## src/rtl/fft4_pkg.sv

```systemverilog
// fft4_pkg: shared types and constants for the streaming 4-point FFT.
package fft4_pkg;
   localparam int N = 4;
   typedef enum logic [1:0] {LOAD, S1, S2, UNLOAD} state_t;
   typedef enum logic [1:0] {TW_NONE, TW_NEG_J, TW_POS_J} tw_t;
endpackage

```

## src/rtl/fft4_bfly.sv

```systemverilog
// fft4_bfly: complex butterfly p = a + t*b, m = a - t*b with t in {1, -j, +j}, WIDTH+1 growth.
// FFT4_SCALE_EN: every result is floor-halved and overflow is never flagged.
module fft4_bfly
   import fft4_pkg::*;
#(
   parameter int WIDTH = 8
) (
   input  logic signed [WIDTH-1:0] i_a_re,
   input  logic signed [WIDTH-1:0] i_a_im,
   input  logic signed [WIDTH-1:0] i_b_re,
   input  logic signed [WIDTH-1:0] i_b_im,
   input  tw_t                     i_tw,
   output logic signed [WIDTH-1:0] o_p_re,
   output logic signed [WIDTH-1:0] o_p_im,
   output logic signed [WIDTH-1:0] o_m_re,
   output logic signed [WIDTH-1:0] o_m_im,
   output logic                    o_ovf
);
   logic signed [WIDTH-1:0] w_xr, w_xi;
   logic signed [WIDTH:0]   w_sr, w_dr, w_si, w_di, w_pr, w_pi, w_mr, w_mi;
   logic                    w_swap_r, w_swap_i;
   // A twiddle of +/-j swaps b's components; the sign lands by swapping sum and difference.
   always_comb begin
      w_xr     = (i_tw == TW_NONE) ? i_b_re : i_b_im;
      w_xi     = (i_tw == TW_NONE) ? i_b_im : i_b_re;
      w_sr     = i_a_re + w_xr;
      w_dr     = i_a_re - w_xr;
      w_si     = i_a_im + w_xi;
      w_di     = i_a_im - w_xi;
      w_swap_r = (i_tw == TW_POS_J);
      w_swap_i = (i_tw == TW_NEG_J);
      w_pr     = w_swap_r ? w_dr : w_sr;
      w_mr     = w_swap_r ? w_sr : w_dr;
      w_pi     = w_swap_i ? w_di : w_si;
      w_mi     = w_swap_i ? w_si : w_di;
   end
`ifdef FFT4_SCALE_EN
   assign o_p_re = w_pr[WIDTH:1];
   assign o_p_im = w_pi[WIDTH:1];
   assign o_m_re = w_mr[WIDTH:1];
   assign o_m_im = w_mi[WIDTH:1];
   assign o_ovf  = 1'b0;
`else
   assign o_p_re = w_pr[WIDTH-1:0];
   assign o_p_im = w_pi[WIDTH-1:0];
   assign o_m_re = w_mr[WIDTH-1:0];
   assign o_m_im = w_mi[WIDTH-1:0];
   assign o_ovf  = (w_pr[WIDTH] ^ w_pr[WIDTH-1]) | (w_pi[WIDTH] ^ w_pi[WIDTH-1]) |
                   (w_mr[WIDTH] ^ w_mr[WIDTH-1]) | (w_mi[WIDTH] ^ w_mi[WIDTH-1]);
`endif
endmodule

```

## src/rtl/fft4_stream.sv

```systemverilog
// fft4_stream: streaming 4-point radix-2 DIT forward/inverse DFT with valid/ready in and out.
// Define FFT4_SCALE_EN to halve every stage (true IDFT, ovf tied low).
module fft4_stream
   import fft4_pkg::*;
#(
   parameter int WIDTH = 8
) (
   input  logic                    clk,
   input  logic                    rst,
   input  logic                    in_valid,
   output logic                    in_ready,
   input  logic signed [WIDTH-1:0] in_real,
   input  logic signed [WIDTH-1:0] in_imag,
   input  logic                    in_inverse,
   output logic                    out_valid,
   input  logic                    out_ready,
   output logic signed [WIDTH-1:0] out_real,
   output logic signed [WIDTH-1:0] out_imag,
   output logic [1:0]              out_index,
   output logic                    out_last,
   output logic                    ovf
);
   typedef struct packed {
      logic signed [WIDTH-1:0] re;
      logic signed [WIDTH-1:0] im;
   } cplx_t;
   state_t                  r_state, w_state_nxt;
   cplx_t                   r_x [N];
   logic [1:0]              r_idx;
   logic                    r_inv, r_ovf, w_in_fire, w_out_fire;
   tw_t                     w_tw;
   logic signed [WIDTH-1:0] w_pr [N];
   logic signed [WIDTH-1:0] w_pi [N];
   logic signed [WIDTH-1:0] w_mr [N];
   logic signed [WIDTH-1:0] w_mi [N];
   logic [N-1:0]            w_bovf;
   assign in_ready   = (r_state == LOAD);
   assign out_valid  = (r_state == UNLOAD);
   assign w_in_fire  = in_valid && in_ready;
   assign w_out_fire = out_valid && out_ready;
   assign w_tw       = r_inv ? TW_POS_J : TW_NEG_J;
   // The frame buffer is reused in place: samples, then stage-1 terms, then bins.
   // Butterflies 0/1 form stage 1 and 2/3 form stage 2; all read pairs (k, k+2).
   genvar i;
   generate
      for (i = 0; i < N; i++) begin : g_bfly
         fft4_bfly #(.WIDTH(WIDTH)) u_bfly (
            .i_a_re (r_x[i % 2].re),
            .i_a_im (r_x[i % 2].im),
            .i_b_re (r_x[i % 2 + 2].re),
            .i_b_im (r_x[i % 2 + 2].im),
            .i_tw   ((i == 3) ? w_tw : TW_NONE),
            .o_p_re (w_pr[i]),
            .o_p_im (w_pi[i]),
            .o_m_re (w_mr[i]),
            .o_m_im (w_mi[i]),
            .o_ovf  (w_bovf[i])
         );
      end
   endgenerate
   always_comb begin
      w_state_nxt = (w_in_fire && r_idx == 2'd3)  ? S1     :
                    (r_state == S1)               ? S2     :
                    (r_state == S2)               ? UNLOAD :
                    (w_out_fire && r_idx == 2'd3) ? LOAD   : r_state;
   end
   always_ff @(posedge clk) begin
      if (rst) begin
         r_state <= LOAD;
         r_idx   <= '0;
         r_inv   <= 1'b0;
         r_ovf   <= 1'b0;
         for (int k = 0; k < N; k++) r_x[k] <= '0;
      end else begin
         r_state <= w_state_nxt;
         if (w_in_fire || w_out_fire) r_idx <= r_idx + 2'd1;
         if (w_in_fire) r_x[r_idx] <= {in_real, in_imag};
         if (w_in_fire && r_idx == 2'd0) r_inv <= in_inverse;
         if (r_state == S1) begin
            r_x[0] <= {w_pr[0], w_pi[0]};
            r_x[1] <= {w_mr[0], w_mi[0]};
            r_x[2] <= {w_pr[1], w_pi[1]};
            r_x[3] <= {w_mr[1], w_mi[1]};
            r_ovf  <= r_ovf | (|w_bovf[1:0]);
         end
         if (r_state == S2) begin
            r_x[0] <= {w_pr[2], w_pi[2]};
            r_x[1] <= {w_pr[3], w_pi[3]};
            r_x[2] <= {w_mr[2], w_mi[2]};
            r_x[3] <= {w_mr[3], w_mi[3]};
            r_ovf  <= r_ovf | (|w_bovf[3:2]);
         end
         if (w_out_fire && r_idx == 2'd3) r_ovf <= 1'b0;
      end
   end
   assign out_real  = out_valid ? r_x[r_idx].re : '0;
   assign out_imag  = out_valid ? r_x[r_idx].im : '0;
   assign out_index = out_valid ? r_idx : 2'd0;
   assign out_last  = out_valid && (r_idx == 2'd3);
   assign ovf       = r_ovf;
endmodule

```

## config.mk

```make
export PLATFORM = asap7
export DESIGN_NAME = fft4_stream
export DESIGN_NICKNAME = d
export VERILOG_FILES = /design/src/rtl/fft4_pkg.sv /design/src/rtl/fft4_bfly.sv /design/src/rtl/fft4_stream.sv
export SDC_FILE = /design/constraint.sdc
export NUM_CORES = 1
export LEC_CHECK = 0
export BUFFER_PORTS_ARGS = -buffer_cell BUFx2_ASAP7_75t_R
export CORE_ASPECT_RATIO = 1.25
export CORE_UTILIZATION = 50
export CORNER = BC
export DETAILED_ROUTE_END_ITERATION = 7
export PLACE_DENSITY = 0.69
export SYNTH_ARGS = -nofsm -noshare
export SYNTH_HDL_FRONTEND = slang
export SYNTH_HIERARCHICAL = 1
export SYNTH_MINIMUM_KEEP_SIZE = 0
export SYNTH_SLANG_ARGS = --single-unit
```

## constraint.sdc

```tcl
# times in ps, capacitances in fF
create_clock -name clk -period 1040 [get_ports clk]
set_input_delay 208 -clock clk [delete_from_list [all_inputs] [get_ports clk]]
set_output_delay 208 -clock clk [all_outputs]
set_load 5 [all_outputs]
```

## Word-level counts from Yosys, hierarchy flattened

Memory sizes are Yosys's and may differ from the RTL's. A register that Yosys moved wholly into a read port is not among the register bits.
Index checks and enable logic that the tools add are counted.

| word-level totals | value |
|---|---|
| bits in registers | 6 |
| RAM bits | 64 |
| input bits | 21 |
| memories | 1 |

Memories:

| name | depth | bits a word | read ports | clocked after memory_dff | wr ports | RTL line | text |
|---|---|---|---|---|---|---|---|
| r_x | 4 | 16 | 5 | 1 | 4 | fft4_stream.sv:28 | `cplx_t r_x [N];` |

| operators by class | value |
|---|---|
| bitwise gates (word level) | 31 |
| reduce and logical (&&, ||, !) cells | 18 |
| equal/unequal tests | 6 |
| multiplexer cells | 40 |
| $add $sub $neg | 13 |

Operators with widths:

| cell | number |
|---|---|
| 16-bit 2-to-1 mux | 9 |
| 8-bit by 8-bit adder with 9-bit output | 6 |
| 8-bit by 8-bit subtractor with 9-bit output | 6 |
| 9-bit 2-to-1 mux | 4 |
| 8-bit 2-to-1 mux | 4 |
| 1-bit bitwise OR | 19 |
| 2-bit 2-to-1 mux | 8 |
| 16-bit OR reduction | 1 |
| 1-bit 2-to-1 mux | 15 |
| 1-bit XOR | 12 |
| 2-bit == test, second input constant | 4 |
| 2-bit OR reduction | 4 |
| 1-bit logical AND | 6 |
| 2-bit zero test | 3 |
| 2-bit by 1-bit == test with 1-bit output, second input constant | 2 |
| 4-bit nonzero test | 1 |
| 3-bit nonzero test | 1 |
| 2-bit by 1-bit adder with 2-bit output, second input constant | 1 |
| 2-bit nonzero test | 1 |
| 1-bit logical OR | 1 |

## Depth between registers and ports, before layout

Gate-level depths: netlist (run 1).

| logic depth | value |
|---|---|
| depth in word-level cells | 12 |
| depth in mapped cells | 21 |
| gate-level depth less buffers | 19 |

## Cells and area by module

Netlist (run 1), hierarchy kept.

Modules (own cells, without submodules):

| module | instances | cells an instance | area an instance (um2) |
|---|---|---|---|
| fft4_stream | 1 | 513 | 65.974 |
| fft4_bfly at g_bfly[1].u_bfly ... | 2 | 244 | 26.492 |
| fft4_bfly at g_bfly[3].u_bfly | 1 | 266 | 28.110 |
| fft4_bfly at g_bfly[0].u_bfly | 1 | 260 | 28.008 |

## Least setup slack after synthesis (run 1)

OpenSTA, ideal clock, no wires.

| timing | value |
|---|---|
| path kind | flip-flop to flip-flop |
| start | register r_inv |
| end | memory r_x[0][7] (netlist bit) |
| setup time | 15.1 ps |
| arrival | 432.9 ps |
| path buffers | 2 |
| stages on the path, launching flop included | 22 |
| slack | 591.9 ps |
| cells stage by stage | DFFHQNx1 > INVx1 > BUFx6f > NOR2x2 > BUFx2 > AND2x2 > AOI21x1 > INVx1 > FAx1 > INVx1 > FAx1 > INVx1 > MAJx2 > MAJx2 > MAJx2 > MAJx2 > XNOR2x1 > NOR2x1 > AO21x1 > AND4x1 > AO21x1 > AO211x2 |

RTL lines:

| element | RTL line | text |
|---|---|---|
| start: declaration | fft4_stream.sv:30 | `logic r_inv, r_ovf, w_in_fire, w_out_fire;` |
| start signal: assignment | fft4_stream.sv:78 | `if (w_in_fire && r_idx == 2'd0) r_inv <= in_inverse;` |
| end: declaration | fft4_stream.sv:28 |  |

==> results of run 1 <==
-- how the worst max path moves through the flow --
stage | slack (ps) | end | startpoint
3_3_place_gp | 497 | r_x[2][7] | r_inv
4_1_cts | 491 | r_x[0][7] | r_inv
5_1_grt | 462 | r_x[0][7] | r_inv
3_5_place_dp | 488 | r_x[2][7] | r_inv
6_report | 480 | r_x[0][7] | r_inv
2_1_floorplan | 592 | r_x[0][7] | r_inv
-- cells in the final DEF (no fill, tap or decap), drive strengths merged, types with 2 or more instances in the layout --
cell and instances:
AND2 110, AND3 46, AND4 19, AND5 2, AO21 177, AO211 15, AO22 46, AO221 14
AO222 47, AO32 3, AOI21 43, AOI22 6, BUF 58, DFFHQN 72, FA 32, INV 180
MAJ 97, NAND2 74, NAND3 4, NOR2 95, OA21 96, OA211 41, OA22 11, OA222 2
OA31 2, OAI21 9, OR2 21, OR3 18, OR4 4, OR5 3, TIELO 14, XNOR2 110
XOR2 33
-- cells by family after synthesis --
family	after synthesis	share of synthesized area [%]
AO/OA/AOI/OAI	514	34.28
XOR/XNOR	143	13.15
adder cells (fa/ha/maj)	129	11.00
buffers and inverters	272	9.144
flip-flops	72	11.99
other	1	0.02498
AND/OR/NAND/NOR	396	20.41
-- sequential cells by signal (all words and copies together), names as in the netlist, named ones only --
name / cells
r_inv: 1
r_idx: 2
r_x: 64
ovf: 1
r_state: 2
-- per-layer routing --
metal | up-vias | GRT usage (%)
M7 | - | 0
M6 | 0 | 0
M5 | 2 | 1.959
M4 | 75 | 1.408
M3 | 787 | 28.68
M2 | 7793 | 26.57
M1 | 5216 | -
-- final cells by class --
type / count / share of cell area [%]
flip-flops and latches: 72 / 11.84
clock buffers: 12 / 0.8712
multi-input cells: 1182 / 77.81
clock inverters: 4 / 0.2301
tie cells: 14 / 0.3452
well taps: 154 / 2.531
repair buffers: 46 / 1.923
inverters: 176 / 4.446
-- worst register-to-register path, stage delays in order (launching register included) --
cell and delay, ps:
DFFHQNx1 74, INVx1 76, NOR2x2 56, AND2x2 30
AOI21x1 13, INVx1 19, FAx1 23, INVx1 18
FAx1 26, INVx1 13, MAJx2 23, MAJx2 24
MAJx2 22, MAJx2 24, XNOR2x1 20, NOR2x1 9
AO21x1 14, AND4x1 22, AO21x1 22, AO211x2 24
-- power by group --
part	switching [mW]	internal (mW)
logic	0.131	0.132
registers	0.00639	0.114
clock network	0.0438	0.0400
total	0.181	0.286
==> flow_metrics.env, run 1 <==
export IMPL_route_detailed_drc=0
export IMPL_cts_max_level=3
export IMPL_num_vias=13873
export IMPL_port_buffers=42
export IMPL_dp_cells=1644
export IMPL_syn_avg_cell_area_um2=0.1147
export IMPL_diodes=0
export IMPL_cp_depth=19
export IMPL_fmax_mhz=1785
export IMPL_seq_area_um2=21.01
export IMPL_leakage_nw=136.8
export IMPL_drive_gt1_share_pct=43.96
export IMPL_routed_top_layer="M6"
export IMPL_ir_drop_mv=0.9607
export IMPL_synth_area_um2=175.1
export IMPL_ys_ff_latch=72
export IMPL_cts_num_sinks=72
export IMPL_synth_ff_type="DFFHQNx1"
export IMPL_cts_setup_buffers=0
export IMPL_drt_wl_total_um=4419
export IMPL_r2r_end="r_x[0][7]"
export IMPL_final_area_um2=177.4
export IMPL_max_cap_viol_count=0
export IMPL_grt_pass1_wl_um=6627
export IMPL_clockRootBuffer="BUFx4"
export IMPL_synth_top_area_share_pct=11.99
export IMPL_postLayoutSetupSlackWorst_ps=479.7
export IMPL_cp_arrival_ps=602
export IMPL_grt_pass1_vias=12276
export IMPL_hp_class="register to register"
export IMPL_hpwl_um=3493
export IMPL_r2r_cells=19
export IMPL_rows=77
export IMPL_rsz0062_at_grt="false"
export IMPL_cp_num_buf_inv=4
export IMPL_crit_chain="INVx1, NOR2x2, AND2x2, AOI21x1, INVx1, FAx1, INVx1, FAx1, INVx1, MAJx2, MAJx2, MAJx2, MAJx2, XNOR2x1, NOR2x1, AO21x1, AND4x1, AO21x1, AO211x2"
export IMPL_crit_fanout=21
export IMPL_min_from="r_x[0][10]"
export IMPL_drt_iter0_drc=325
export IMPL_yosysMostFrequentCell="INVx1"
export IMPL_wl_m3_um=2454
export IMPL_core_area_um2=346.9
export IMPL_start_kind="register"
export IMPL_outcome="completed"
export IMPL_placed_cell_area_um2=175.4
export IMPL_die_h_um=22.92
export IMPL_postCtsHoldBufs=0
export IMPL_syn_inst=1527
export IMPL_wl_m4_um=418
export IMPL_final_fill_count=1890
export IMPL_initial_core_util_pct=50.47
export IMPL_cp_top_family="adder cells"
export IMPL_pre_cts_ws_ps=488.0
export IMPL_clock_path_buffers=2
export IMPL_timing_final_crit_share_pct=53.88
export IMPL_ys_top_cells_by_count="INVx1 (170), AO21x1 (169), AND2x2 (110)"
export IMPL_grt_overflow_total=0
export IMPL_finalSetupTns_ps=0
export IMPL_area_growth_pct=1.324
export IMPL_yosys_warnings=36
export IMPL_ant_nets=0
export IMPL_ys_seq_area_share_pct=11.99
export IMPL_cts_tree="done"
export IMPL_worstMarginPinSlew_ps=212.6
export IMPL_nets=1554
export IMPL_critical_path_required_ps=1081
export IMPL_slew_viol_final=0
export IMPL_path_class="register to register"
export IMPL_detail_route_first_pass_iterations=4
export IMPL_p_per_area_mw_per_mm2=2632
export IMPL_skew_ps=3.487
export IMPL_yosys_area_top_type="DFFHQNx1"
export IMPL_grtUsageTotal_pct=12.28
export IMPL_die_area_um2=429.4
export IMPL_via_per_inst=8.357
export IMPL_synth_async_sr_flop_share_pct=0
export IMPL_cpMaxStageDelayCell="INVx1"
export IMPL_cpPeakStageDelay_ps=75
export IMPL_holdWs_ps=55.18
export IMPL_ff2ff_setup_slack_ps=480
export IMPL_r2r_start="r_inv"
export IMPL_wl_m2_um=1467
export IMPL_path_clk_slew_ps=21
export IMPL_end_kind="register"
export IMPL_cts_resized=0
export IMPL_design_power_total_uw=466.9
export IMPL_die_x_um=18.74
export IMPL_whs_path_depth=2
export IMPL_fin_crit_ps=560.3
export IMPL_hold_end="r_x[0][10]"
export IMPL_instances_no_fill=1660
export IMPL_yosys_top_cells_area="DFFHQNx1 (12%), XNOR2x2 (9.5%), AO21x1 (8.4%)"
export IMPL_post_route_util_pct=51.14
export IMPL_slew_limit_headroom_pct=33.58
export IMPL_avgRoutedWirePerCell_um=2.662
export IMPL_synthDistinctLibCells=46
export IMPL_finalSetupViolations=0
export IMPL_hold_violations=0
export IMPL_multiInputGateArea_um2=138.0
export IMPL_cts_buffers_inserted=9
export IMPL_gp_congestion=0.6422
export IMPL_clkLatencyLatePin_ps=50
export IMPL_io_pins=43
export IMPL_grt_max_degree=65
Note: power is estimated with default switching activity, not from simulation.
==> inputs of run 2 (changes only) <==
==> constraint.sdc (replaced) <==
# times in ps, capacitances in fF
create_clock -name clk -period 527 [get_ports clk]
set_input_delay 105.4 -clock clk [delete_from_list [all_inputs] [get_ports clk]]
set_output_delay 105.4 -clock clk [all_outputs]
set_load 5 [all_outputs]
==> flow_metrics.env, run 2 (same netlist as run 1, synthesis figures left out) <==
export IMPL_cp_top_family="adder cells"
export IMPL_drt_wl_total_um=4542
export IMPL_final_common_cell="INVx1"
export IMPL_hold_violations=0
export IMPL_io_pins=43
export IMPL_area_growth_pct=1.457
export IMPL_worstMarginPinSlew_ps=162.4
export IMPL_critical_path_required_ps=568
export IMPL_hpwl_um=3578
export IMPL_final_area_um2=177.6
export IMPL_ant_nets=0
export IMPL_start_kind="register"
export IMPL_crit_fanout=21
export IMPL_reg_top3="r_x (64), r_idx (2), r_state (2)"
export IMPL_postLayoutSetupSlackWorst_ps=72.22
export IMPL_via_per_inst=8.458
export IMPL_leakage_nw=137.0
export IMPL_nets=1556
export IMPL_grt_pass1_wl_um=6753
export IMPL_finalSetupViolations=0
export IMPL_cts_setup_buffers=0
export IMPL_cts_num_sinks=72
export IMPL_layout_common_cells="INVx1 (170), AO21x1 (169), AND2x2 (110)"
export IMPL_cts_max_level=3
export IMPL_slew_limit_headroom_pct=49.25
export IMPL_clockRootBuffer="BUFx4"
export IMPL_critPathMostFrequentCell="MAJx2"
export IMPL_cp_num_buf_inv=4
export IMPL_timing_final_crit_share_pct=86.30
export IMPL_port_buffers=42
export IMPL_die_h_um=22.92
export IMPL_wl_m4_um=450
export IMPL_skew_ps=3.230
export IMPL_rows=77
export IMPL_fmax_mhz=2199
export IMPL_postCtsHoldBufs=0
export IMPL_cpMaxStageDelayCell="DFFHQNx1"
export IMPL_crit_chain="BUFx3, NOR2x2, AND2x2, AOI21x1, INVx1, FAx1, INVx1, FAx1, INVx1, MAJx2, MAJx2, MAJx2, MAJx2, XNOR2x1, NOR2x1, AO21x1, AND4x1, AO21x1, AO211x2"
export IMPL_grt_pass1_vias=12435
export IMPL_hp_class="register to register"
export IMPL_cts_resized=0
export IMPL_fin_crit_ps=454.8
export IMPL_largest_reg_flops=64
export IMPL_avgRoutedWirePerCell_um=2.733
export IMPL_diodes=0
export IMPL_drive_gt1_share_pct=44.03
export IMPL_grt_max_degree=52
export IMPL_num_vias=14057
export IMPL_clkLatencyLatePin_ps=50
export IMPL_wl_m2_um=1473
export IMPL_path_clk_slew_ps=19
export IMPL_outcome="completed"
export IMPL_end_kind="register"
export IMPL_initial_core_util_pct=50.47
export IMPL_detail_route_first_pass_iterations=4
export IMPL_slew_viol_final=0
export IMPL_cts_tree="done"
export IMPL_grt_overflow_total=0
export IMPL_ir_drop_mv=2.687
export IMPL_route_detailed_drc=0
export IMPL_gp_congestion=0.6351
export IMPL_die_area_um2=429.4
export IMPL_cpPeakStageDelay_ps=42
export IMPL_pre_cts_ws_ps=76.92
export IMPL_cts_buffers_inserted=9
export IMPL_wl_m3_um=2534
export IMPL_core_area_um2=346.9
export IMPL_grtUsageTotal_pct=12.60
export IMPL_p_per_area_mw_per_mm2=5189
export IMPL_finalSetupTns_ps=0
export IMPL_clock_path_buffers=2
export IMPL_placed_cell_area_um2=175.7
export IMPL_max_cap_viol_count=0
export IMPL_drt_iter0_drc=283
export IMPL_rsz0062_at_grt="false"
export IMPL_path_class="register to register"
export IMPL_cp_arrival_ps=496
export IMPL_die_x_um=18.74
export IMPL_regMostFlops="r_x"
==> run 2: layer usage <==
metal / part of all wire (%) / track usage, %
M2: 32 / 26.47
M3: 56 / 29.54
M6: 0 / 0
M5: 1.8 / 2.174
M7: 0 / 0
M4: 9.9 / 1.988
==> run 2: area by class of cell <==
cell class | instances | area [um^2]
clock inverters | 3 | 0.2770
repair buffers | 48 | 3.703
fillers | 1943 | 169.3
clock buffers | 13 | 1.618
multi-input cells | 1182 | 138.0
flip-flops and latches | 72 | 21.01
inverters | 176 | 7.888
well taps | 154 | 4.491
tie cells | 14 | 0.6124
==> run 2: per-stage QoR <==
stage	total power [mW]	std cells	utilization [%]	hold WS (ps)
3_5_place_dp	0.7574	1646	50.66	54.19
5_1_grt	0.9461	1662	51.20	56.08
6_report	0.9217	1662	51.20	55.20
2_1_floorplan	0.7185	1540	-	51.41
4_1_cts	0.9142	1662	51.20	54.87
3_3_place_gp	0.7545	1646	50.66	53.67
==> run 2: worst register-to-register path, delay by kind of cell (launching register included) <==
family	cells	stage delay, ps
simple gates	4	95
compound gates	4	72
xor+xnor	1	21
buf+inv	4	75
flops	1	42
fa+ha+maj	6	142
==> run 2: worst paths after layout <==
check | start | end | slack [ps] | depth (start not counted)
max | r_inv | r_x[0][7] | 72 | 19
min | r_x[0][10] | r_x[0][10] | 55 | 2
max reg2reg | r_inv | r_x[0][7] | 72 | 19
min reg2reg | r_x[0][10] | r_x[0][10] | 55 | 2
==> run 2: power by group <==
part	internal [mW]	switching [mW]	leakage, nW
logic	0.260	0.257	124
registers	0.225	0.0159	11.8
clock network	0.0792	0.0841	1.53
==> inputs of run 3 (changes only) <==
--- a/config.mk
+++ b/config.mk
@@ -11,6 +11,7 @@
 export CORNER = BC
 export DETAILED_ROUTE_END_ITERATION = 7
 export PLACE_DENSITY = 0.69
+export RECOVER_POWER = 50
 export SYNTH_ARGS = -nofsm -noshare
 export SYNTH_HDL_FRONTEND = slang
 export SYNTH_HIERARCHICAL = 1
==> flow_metrics.env, run 3 (same netlist as run 1, synthesis figures left out) <==
export IMPL_end_kind="register"
export IMPL_final_common_cell="INVx1"
export IMPL_final_fill_count=1944
export IMPL_p_per_area_mw_per_mm2=5190
export IMPL_clock_path_buffers=2
export IMPL_cp_depth=19
export IMPL_port_buffers=42
export IMPL_regMostFlops="r_x"
export IMPL_fmax_mhz=2080
export IMPL_max_cap_viol_count=0
export IMPL_hold_violations=0
export IMPL_holdWs_ps=55.31
export IMPL_cp_top_family="adder cells"
export IMPL_rsz0062_at_grt="false"
export IMPL_rows=77
export IMPL_placed_cell_area_um2=175.7
export IMPL_drt_wl_total_um=4551
export IMPL_crit_start="r_inv"
export IMPL_hp_class="register to register"
export IMPL_ant_nets=0
export IMPL_layout_common_cells="INVx1 (171), AO21x1 (169), AND2x2 (110)"
export IMPL_reg_top3="r_x (64), r_idx (2), r_state (2)"
export IMPL_io_pins=43
export IMPL_setup_worst_path_end="r_x[0][7]"
export IMPL_postLayoutSetupSlackWorst_ps=46.16
export IMPL_multiInputGateArea_um2=137.9
export IMPL_cpPeakStageDelay_ps=54
export IMPL_via_per_inst=8.507
export IMPL_cts_setup_buffers=0
export IMPL_clockRootBuffer="BUFx4"
export IMPL_finalSetupViolations=0
export IMPL_seq_area_um2=21.01
export IMPL_grt_pass1_vias=12435
export IMPL_diodes=0
export IMPL_slew_limit_headroom_pct=41.48
export IMPL_ff2ff_setup_slack_ps=46
export IMPL_cts_resized=0
export IMPL_design_power_total_uw=920.6
export IMPL_post_route_util_pct=51.13
export IMPL_cts_num_sinks=72
export IMPL_cts_tree="done"
export IMPL_area_growth_pct=1.315
export IMPL_detail_route_first_pass_iterations=4
export IMPL_drive_gt1_share_pct=43.90
export IMPL_grt_overflow_total=0
export IMPL_gp_congestion=0.6351
export IMPL_clkLatencyLatePin_ps=50
export IMPL_finalSetupTns_ps=0
export IMPL_outcome="completed"
export IMPL_crit_chain="BUFx3, NOR2x1, AND2x2, AOI21x1, INVx1, FAx1, INVx1, FAx1, INVx1, MAJx2, MAJx2, MAJx2, MAJx2, XNOR2x1, NOR2x1, AO21x1, AND4x1, AO21x1, AO211x2"
export IMPL_cp_num_buf_inv=4
export IMPL_final_area_um2=177.4
export IMPL_fin_crit_ps=480.8
export IMPL_grt_pass1_wl_um=6753
export IMPL_cts_max_level=3
export IMPL_die_h_um=22.92
export IMPL_grt_max_degree=52
export IMPL_leakage_nw=136.7
export IMPL_initial_core_util_pct=50.47
export IMPL_skew_ps=3.493
export IMPL_route_detailed_drc=0
export IMPL_instances_no_fill=1662
export IMPL_worstMarginPinSlew_ps=187.3
export IMPL_avgRoutedWirePerCell_um=2.738
export IMPL_largest_reg_flops=64
export IMPL_dp_cells=1646
export IMPL_drt_iter0_drc=302
export IMPL_ir_drop_mv=2.687
export IMPL_cpMaxStageDelayCell="NOR2x1"
export IMPL_r2r_end="r_x[0][7]"
export IMPL_core_area_um2=346.9
export IMPL_critical_path_required_ps=568
export IMPL_path_clk_slew_ps=19
export IMPL_cp_arrival_ps=522
export IMPL_pre_cts_ws_ps=76.92
export IMPL_slew_viol_final=0
export IMPL_hpwl_um=3578
export IMPL_postCtsHoldBufs=0
export IMPL_critPathMostFrequentCell="MAJx2"
export IMPL_path_class="register to register"
export IMPL_grtUsageTotal_pct=12.60
export IMPL_r2r_start="r_inv"
export IMPL_num_vias=14139
export IMPL_die_x_um=18.74
export IMPL_start_kind="register"
export IMPL_cts_buffers_inserted=9
export IMPL_crit_fanout=21
export IMPL_timing_final_crit_share_pct=91.24
export IMPL_nets=1556
export IMPL_die_area_um2=429.4
export IMPL_r2r_cells=19
run 3: layer usage:
metal | wire [um] | global-route usage [%] | vias to the layer above
M7 | 0 | 0 | -
M3 | 2528 | 29.54 | 910
M5 | 84 | 2.174 | 0
M2 | 1481 | 26.47 | 7921
M1 | - | - | 5219
M4 | 456 | 1.988 | 89
M6 | 0 | 0 | 0
run 3: worst min-delay path by stage:
| stage | slack (ps) | end | depth (start not counted) | from |
|---|---|---|---|---|
| floorplan | 51 | r_x[0][10] | 2 | r_x[0][10] |
| global placement | 54 | r_x[0][10] | 2 | r_x[0][10] |
| detailed placement | 54 | r_x[0][10] | 2 | r_x[0][10] |
| CTS | 55 | r_x[0][10] | 2 | r_x[0][10] |
| global route | 56 | r_x[0][10] | 2 | r_x[0][10] |
| finish | 55 | r_x[0][10] | 2 | r_x[0][10] |
run 3: final cells by class:
type | count | area share (%)
Multi-Input combinational cell | 1182 | 77.75
Sequential cell | 72 | 11.84
Inverter | 176 | 4.422
Tap cell | 154 | 2.532
Timing Repair Buffer | 48 | 2.038
Clock buffer | 13 | 0.9124
Tie cell | 14 | 0.3452
Clock inverter | 3 | 0.1562
run 3: power breakdown:
group / internal (mW) / switching (mW)
Clock: 0.0792 / 0.0840
Combinational: 0.260 / 0.257
Sequential: 0.225 / 0.0159
run 3: worst register-to-register path, stage delays in order, from the launching register on:
cell	delay, ps
DFFHQNx1	42
BUFx3	25
NOR2x1	55
AND2x2	33
AOI21x1	13
INVx1	19
FAx1	22
INVx1	17
FAx1	26
INVx1	13
MAJx2	23
MAJx2	24
MAJx2	22
MAJx2	25
XNOR2x1	20
NOR2x1	9
AO21x1	14
AND4x1	23
AO21x1	22
AO211x2	24
